**src/rtl/scope_capture_ng.sv**
```systemverilog
// scope_capture_ng: decimating trace capture into a ping-pong buffer with an
// optional level trigger, and a scrolling Y-coordinate readout for the VGA
// pixel pipeline. Banks swap only on a Vsyn falling edge so the display never tears.
module scope_capture_ng #(
    parameter int DATA_W          = 8,
    parameter int DEPTH           = 64,
    parameter int DECIM           = 31,
    parameter int Y_CENTER        = 239,
    parameter int Y_SCALE         = 120,
    parameter int PIX_STEP        = 1,
    parameter int SCROLL_STEP     = 1,
    parameter int FRAMES_PER_STEP = 2
) (
    input  logic                     CLOCK_50,
    input  logic                     KEY,
    input  logic                     pix_en,
    input  logic                     Vsyn,
    input  logic                     blank_n,
    input  logic signed [DATA_W-1:0] ifft_Iout,
    input  logic signed [DATA_W-1:0] ifft_Qout,
    input  logic [1:0]               ch_sel,
    input  logic [1:0]               trig_mode,
    input  logic signed [DATA_W-1:0] trig_level,
    input  logic                     run,
    output logic [9:0]               Val_CY,
    output logic [1:0]               state,
    output logic                     swap_pulse
);

    localparam int AW = $clog2(DEPTH);
    localparam int CW = (DECIM > 1) ? $clog2(DECIM) : 1;
    localparam int FW = (FRAMES_PER_STEP > 1) ? $clog2(FRAMES_PER_STEP) : 1;

    localparam logic [1:0] S_IDLE = 2'd0;
    localparam logic [1:0] S_WAIT = 2'd1;
    localparam logic [1:0] S_CAPT = 2'd2;
    localparam logic [1:0] S_DONE = 2'd3;

    localparam logic [DATA_W+1:0] MAG_MAX = (DATA_W+2)'((1 << (DATA_W-1)) - 1);

    // |I|+|Q| with one bit of headroom per operand, saturated to the positive full scale.
    function automatic logic signed [DATA_W-1:0] sat_mag(input logic signed [DATA_W-1:0] i,
                                                         input logic signed [DATA_W-1:0] q);
        logic signed [DATA_W:0] ei;
        logic signed [DATA_W:0] eq;
        logic [DATA_W:0]        ai;
        logic [DATA_W:0]        aq;
        logic [DATA_W+1:0]      sum;
        ei  = {i[DATA_W-1], i};
        eq  = {q[DATA_W-1], q};
        ai  = ei[DATA_W] ? $unsigned(-ei) : $unsigned(ei);
        aq  = eq[DATA_W] ? $unsigned(-eq) : $unsigned(eq);
        sum = {1'b0, ai} + {1'b0, aq};
        if (sum > MAG_MAX)
            return $signed(MAG_MAX[DATA_W-1:0]);
        return $signed(sum[DATA_W-1:0]);
    endfunction

    // Screen Y for a sample: scale, arithmetic shift back to pixels, clamp to the visible rows.
    function automatic logic [9:0] y_of(input logic signed [DATA_W-1:0] s);
        logic signed [31:0] prod;
        logic signed [31:0] y;
        prod = $signed(32'(s)) * $signed(Y_SCALE);
        y    = Y_CENTER - (prod >>> (DATA_W - 1));
        if (y < 0)
            return 10'd0;
        if (y > 479)
            return 10'd479;
        return 10'(y);
    endfunction

    logic [CW-1:0]            decim_cnt;
    logic                     strobe;
    logic signed [DATA_W-1:0] sample_val;
    logic signed [DATA_W-1:0] prev;
    logic                     trig_hit;
    logic                     vsyn_d;
    logic                     vsyn_fall;
    logic [FW-1:0]            frame_cnt;
    logic [AW-1:0]            scroll;
    logic [AW-1:0]            wr_idx;
    logic [AW-1:0]            wr_addr;
    logic                     wr_en;
    logic                     front;
    logic [AW-1:0]            rd_idx;
    logic signed [DATA_W-1:0] rd_data_p1;
    logic                     vld_p1;
    logic signed [DATA_W-1:0] mem [0:2*DEPTH-1];

    assign strobe    = (decim_cnt == CW'(DECIM - 1));
    assign vsyn_fall = vsyn_d & ~Vsyn;

    // Channel selection for the value that would be stored at this strobe.
    always_comb begin
        sample_val = ifft_Iout;
        case (ch_sel)
            2'd1:    sample_val = ifft_Qout;
            2'd2:    sample_val = sat_mag(ifft_Iout, ifft_Qout);
            default: sample_val = ifft_Iout;
        endcase
    end

    // Level-crossing detection against the previous strobed value.
    always_comb begin
        trig_hit = 1'b0;
        case (trig_mode)
            2'd0:    trig_hit = 1'b1;
            2'd1:    trig_hit = (prev < trig_level) && (sample_val >= trig_level);
            default: trig_hit = (prev > trig_level) && (sample_val <= trig_level);
        endcase
    end

    // Write port: trigger sample goes to index 0, the rest follow one per strobe.
    always_comb begin
        wr_addr = wr_idx;
        wr_en   = 1'b0;
        if (KEY && strobe) begin
            if (state == S_WAIT && run && trig_hit) begin
                wr_en   = 1'b1;
                wr_addr = '0;
            end else if (state == S_CAPT) begin
                wr_en = 1'b1;
            end
        end
    end

    // Free-running decimator; the strobe is the last count of each period.
    always_ff @(posedge CLOCK_50) begin
        if (!KEY)
            decim_cnt <= '0;
        else if (strobe)
            decim_cnt <= '0;
        else
            decim_cnt <= decim_cnt + 1'b1;
    end

    // Previous strobed value for the trigger comparison.
    always_ff @(posedge CLOCK_50) begin
        if (!KEY)
            prev <= '0;
        else if (strobe)
            prev <= sample_val;
    end

    // Vsyn edge detector and frame-paced scroll offset.
    always_ff @(posedge CLOCK_50) begin
        if (!KEY) begin
            vsyn_d    <= 1'b0;
            frame_cnt <= '0;
            scroll    <= '0;
        end else begin
            vsyn_d <= Vsyn;
            if (vsyn_fall) begin
                if (frame_cnt == FW'(FRAMES_PER_STEP - 1)) begin
                    frame_cnt <= '0;
                    scroll    <= scroll + AW'(SCROLL_STEP);
                end else begin
                    frame_cnt <= frame_cnt + 1'b1;
                end
            end
        end
    end

    // Capture FSM and front/back bank ownership.
    always_ff @(posedge CLOCK_50) begin
        if (!KEY) begin
            state      <= S_IDLE;
            wr_idx     <= '0;
            front      <= 1'b0;
            swap_pulse <= 1'b0;
        end else begin
            swap_pulse <= 1'b0;
            case (state)
                S_IDLE: begin
                    if (run)
                        state <= S_WAIT;
                end
                S_WAIT: begin
                    if (!run) begin
                        state <= S_IDLE;
                    end else if (strobe && trig_hit) begin
                        wr_idx <= AW'(1);
                        state  <= S_CAPT;
                    end
                end
                S_CAPT: begin
                    if (strobe) begin
                        wr_idx <= wr_idx + 1'b1;
                        if (wr_idx == AW'(DEPTH - 1))
                            state <= S_DONE;
                    end
                end
                default: begin
                    if (vsyn_fall) begin
                        front      <= ~front;
                        swap_pulse <= 1'b1;
                        state      <= run ? S_WAIT : S_IDLE;
                    end
                end
            endcase
        end
    end

    // Sample RAM: two banks addressed by {bank, index}; writes only hit the back bank.
    always_ff @(posedge CLOCK_50) begin
        if (wr_en)
            mem[{~front, wr_addr}] <= sample_val;
    end

    // Read pointer: restarts at the scroll offset during blanking, steps per pixel.
    always_ff @(posedge CLOCK_50) begin
        if (!KEY)
            rd_idx <= '0;
        else if (!blank_n)
            rd_idx <= scroll;
        else if (pix_en)
            rd_idx <= rd_idx + AW'(PIX_STEP);
    end

    // ---- stage p1: front-bank RAM read ----
    always_ff @(posedge CLOCK_50) begin
        if (pix_en && blank_n)
            rd_data_p1 <= mem[{front, rd_idx}];
    end

    // Valid flag for the read stage.
    always_ff @(posedge CLOCK_50) begin
        if (!KEY)
            vld_p1 <= 1'b0;
        else
            vld_p1 <= pix_en & blank_n;
    end

    // ---- stage p2: Y coordinate register ----
    always_ff @(posedge CLOCK_50) begin
        if (!KEY)
            Val_CY <= 10'(Y_CENTER);
        else if (vld_p1)
            Val_CY <= y_of(rd_data_p1);
    end

endmodule

```
**config.mk**
```make
export PLATFORM = asap7
export DESIGN_NAME = scope_capture_ng
export DESIGN_NICKNAME = d
export VERILOG_FILES = /design/src/rtl/scope_capture_ng.sv
export SDC_FILE = /design/constraint.sdc
export NUM_CORES = 1
export LEC_CHECK = 0
export BUFFER_PORTS_ARGS = -buffer_cell BUFx2_ASAP7_75t_R
export CAP_MARGIN = 40
export CORE_MARGIN = 0.5
export CORE_UTILIZATION = 55
export CORNER = TC
export DETAILED_ROUTE_END_ITERATION = 16
export PLACE_DENSITY = 0.8
export SLEW_MARGIN = 30
export SYNTH_ARGS = -nofsm -noshare
export SYNTH_HDL_FRONTEND = slang
export SYNTH_SLANG_ARGS = --single-unit
```
**constraint.sdc**
```tcl
# times in ps, capacitances in fF
create_clock -name CLOCK_50 -period 1113 [get_ports CLOCK_50]
set_clock_uncertainty 20 [all_clocks]
set_input_delay 166.95 -clock CLOCK_50 [delete_from_list [all_inputs] [get_ports CLOCK_50]]
set_output_delay 166.95 -clock CLOCK_50 [all_outputs]
set_load 2 [all_outputs]
```
==> metrics.md <==
| Metric | Value |
|---|---|
| Outcome | `finished, final reports clean` |
| Area of the multi-input gates | `418 um2` |
| Setup bufs post-CTS | `0` |
| Syn nets | `6479` |
| Max Freq | `1160 MHz` |
| Core area | `1450 um2` |
| Compound-cell area share of the yosys netlist | `0.297` |
| Vias post-DR | `57.8k` |
| Die W | `39.2 um` |
| CTS Sinks | `1079` |
| Leak Pwr | `851 nW` |
| Crit path DAT | `931 ps` |
| Diode count | `0` |
| Starting density of the core | `0.553` |
| Register area | `315 um2` |
| Finished Layout Cells | `6423` |
| Reg2Reg Depth | `21` |
| Hold-fix buffers, CTS | `0` |
| Sum of negative setup slack | `0 ps` |
| Routed M4 length | `2.81 mm` |
| Worst hold path type | `register to register` |
| Post-Route WL | `19.0 mm` |
| Setup ws final | `251 ps` |
| Synth Instances | `6434` |
| DRT M2 WL | `6.55 mm` |
| First-pass GRT wire length | `28.1 mm` |
| Area after DPL | `780 um2` |
| M3 wire length | `9.27 mm` |
| Synth warnings | `1` |
| Total grt overflow | `0` |
| Library cells used by synthesis | `45` |
| Drt first pass iters | `5` |
| Crit path launch type | `input port` |
| Syn_area_per_cell | `0.125 um2` |
| CP required | `1181 ps` |
| Critical path buffers and inverters | `3` |
| Number of stages on the worst setup path | `20` |
| CP max FO | `57` |
| Largest family of logic cells by synthesized area | `compound AO/OA/AOI/OAI gates` |
| Setup-failing EPs final | `0` |
| Routed len/inst | `2.95 um` |
| Clock root cell | `BUFx8` |
| Die area | `1540 um2` |
| Fill cell count | `6925` |
| Synthesis-to-layout area growth | `1.04%` |
| Htree depth | `2` |
| Ports | `47` |
| WS Path Type | `input port to register` |
| Overall Power | `2.38 mW` |
| Post_cts resized | `0` |
| Pwr dens | `2930 nW/um2` |
| RSZ-0062 raised after global routing | `false` |
| Post-synthesis simple-gate area fraction | `0.209` |
| Seq/Total Area, Yosys | `0.392` |
| Total of max-cap violations | `0` |
| Xor and xnor area share after synthesis | `0.00942` |
| ANT nets after route | `0` |
| Fin crit share | `0.775` |
| WHS | `32.0 ps` |
| Detailed Place HPWL | `11.1 mm` |
| Largest net degree at the start of global routing | `151` |
| GRT Overall Usage | `0.143` |
| Vias/cell | `8.99` |
| Largest delay share family, worst path | `compound AO/OA/AOI/OAI gates` |
| CP max stage delay | `77 ps` |
| Layout Utilization | `0.559` |
| Worst-path clk slew | `18 ps` |
| Max Root-Sink Buffers | `3` |
| Total CTS buffers | `56` |
| Initial DRC Count | `1886` |
| Finished Cell Area | `811 um2` |
| Final hold vios | `0` |
| Critical Path, Cell by Cell | `BUFx2 -> AND2x2 -> XNOR2x2 -> FAx1 -> INVx1 -> FAx1 -> MAJx2 -> OA21x2 -> AOI21x1 -> FAx1 -> AND2x2 -> AO22x2 -> XNOR2x1 -> AO21x2 -> OR4x1 -> AO221x1 -> AO22x2 -> BUFx6f -> OR3x1 -> AOI21x1` |
| Post-synthesis adder-cell area fraction | `0.00557` |
| Layout Nets | `6068` |
| Worst-margin pin slew | `248 ps` |
| Rel. slew slack | `0.223` |
| GP Congestion | `0.587` |
| Synth Register Bits | `1079` |
| Worst VDD drop | `1710 uV` |
| Row count | `141` |
| Slowest CP cell | `OR3x1` |
| Share of layout cells above drive strength 1 | `0.319` |
| Worst hold path depth | `1` |
| Placed Cells | `6302` |
| Cell Area, Synth | `803 um2` |
| Port Buffer Count | `45` |
| Crit end category | `register` |
| Die Ht | `39.2 um` |
| Dpl ws | `164 ps` |
| Drt drc | `0` |
| Insertion delay to the later sink of the worst-skew pair | `113 ps` |
| Slew Viols, Final | `0` |
| Vias in the first global route | `49.2k` |
| Most frequent CP cell | `FAx1` |
| CTS tree | `done` |
| Min Tclk post-route | `862 ps` |
## per-layer routing
metal  GRT usage  up-vias  part of all wire
M1             -    21045                 -
M2         0.354    31839              0.35
M3         0.292     4585              0.49
M4        0.0345      277              0.15
M5        0.0168        4             0.017
M6             0        2           0.00011
M7             0        -          0.000053
## final timing paths
| path | startpoint | endpoint | slack [ps] |
|---|---|---|---|
| worst max-delay path | ifft_Iout[7] | mem[87][7]$_DFFE_PP_ | 251 |
| worst min-delay path | mem[127][4]$_DFFE_PP_ | mem[127][4]$_DFFE_PP_ | 32 |
| worst max register to register | rd_data_p1[3]$_DFFE_PP_ | Val_CY[7]$_SDFFE_PN1P_ | 419 |
| worst min register to register | mem[127][4]$_DFFE_PP_ | mem[127][4]$_DFFE_PP_ | 32 |
## state kept, by name (all words and copies together), names as in the netlist, 2 cells and up
register    cells
mem          1024
Val_CY          9
prev            8
rd_data_p1      8
rd_idx          6
scroll          6
wr_idx          6
decim_cnt       5
state           2
## layout make-up
cell class	instances	share of cell area
timing repair buffer	132	0.0224
sequential	1079	0.388
multi-input combinational	4200	0.515
inverter	553	0.0300
tie	1	0.0000539
clock inverter	11	0.00189
clock buffer	94	0.0298
tap	353	0.0127
## layout by cell type (no fill, tap or decap), types with 5 or more instances in the layout
master    count
OA21x2      824
INVx3         7
NAND2x1     956
BUFx24       12
INVx1       547
OR3x1       421
DFFHQNx1   1073
AO21x1      370
BUFx10       17
AND2x2      112
BUFx6f       23
OA211x2     644
BUFx8         5
NOR2x1      101
FAx1         11
AOI22x1      24
BUFx4f       12
OR2x2        29
BUFx16f      63
AO221x1       9
OAI21x1      26
AND4x1       14
BUFx2        53
XNOR2x2      36
AO22x2        5
OR4x1        11
AND3x1      250
XOR2x2        9
AOI21x1     294
MAJx2        17
BUFx3        39
## Yosys cell counts, drive strengths merged
master	number	area, um2
AOI22	24	3.50
AOI211	4	0.700
NAND3	4	0.642
AO21	373	32.7
MAJ	17	2.23
INV	553	24.2
AND3	250	21.9
BUF	601	46.2
XNOR2	38	6.12
AND5	4	0.467
FA	11	2.25
OA22	1	0.146
OR2	29	2.54
OA211	644	75.1
OR5	2	0.233
OR4	11	1.12
TIELO	1	0.0437
DFFHQN	1079	315
AO31	1	0.233
OA222	1	0.175
AND2	112	9.80
AO221	9	1.31
OAI21	26	3.03
OA221	1	0.233
XOR2	9	1.44
AOI221	2	0.408
OR3	421	36.8
NOR2	101	8.84
NOR3	2	0.321
AOI21	294	34.3
OAI22	1	0.146
OA21	824	84.1
AO222	1	0.175
AO22	9	1.20
AO32	2	0.233
OA31	2	0.437
AND4	14	1.43
NAND2	956	83.6
## kinds of logic after synthesis
group,Yosys count
buffers and inverters,1154
AO/OA/AOI/OAI,2219
flip-flops,1079
adder cells (fa/ha/maj),28
AND/OR/NAND/NOR,1906
XOR/XNOR,47
other,1
## report_power, final
group	total (mW)	switching, mW	leakage, nW	internal, mW
Combinational	0.347	0.206	581	0.140
Sequential	1.16	0.00983	231	1.15
Clock	0.872	0.413	38.7	0.459
Total	2.38	0.629	851	1.75
(Power assumes the default switching activity.)
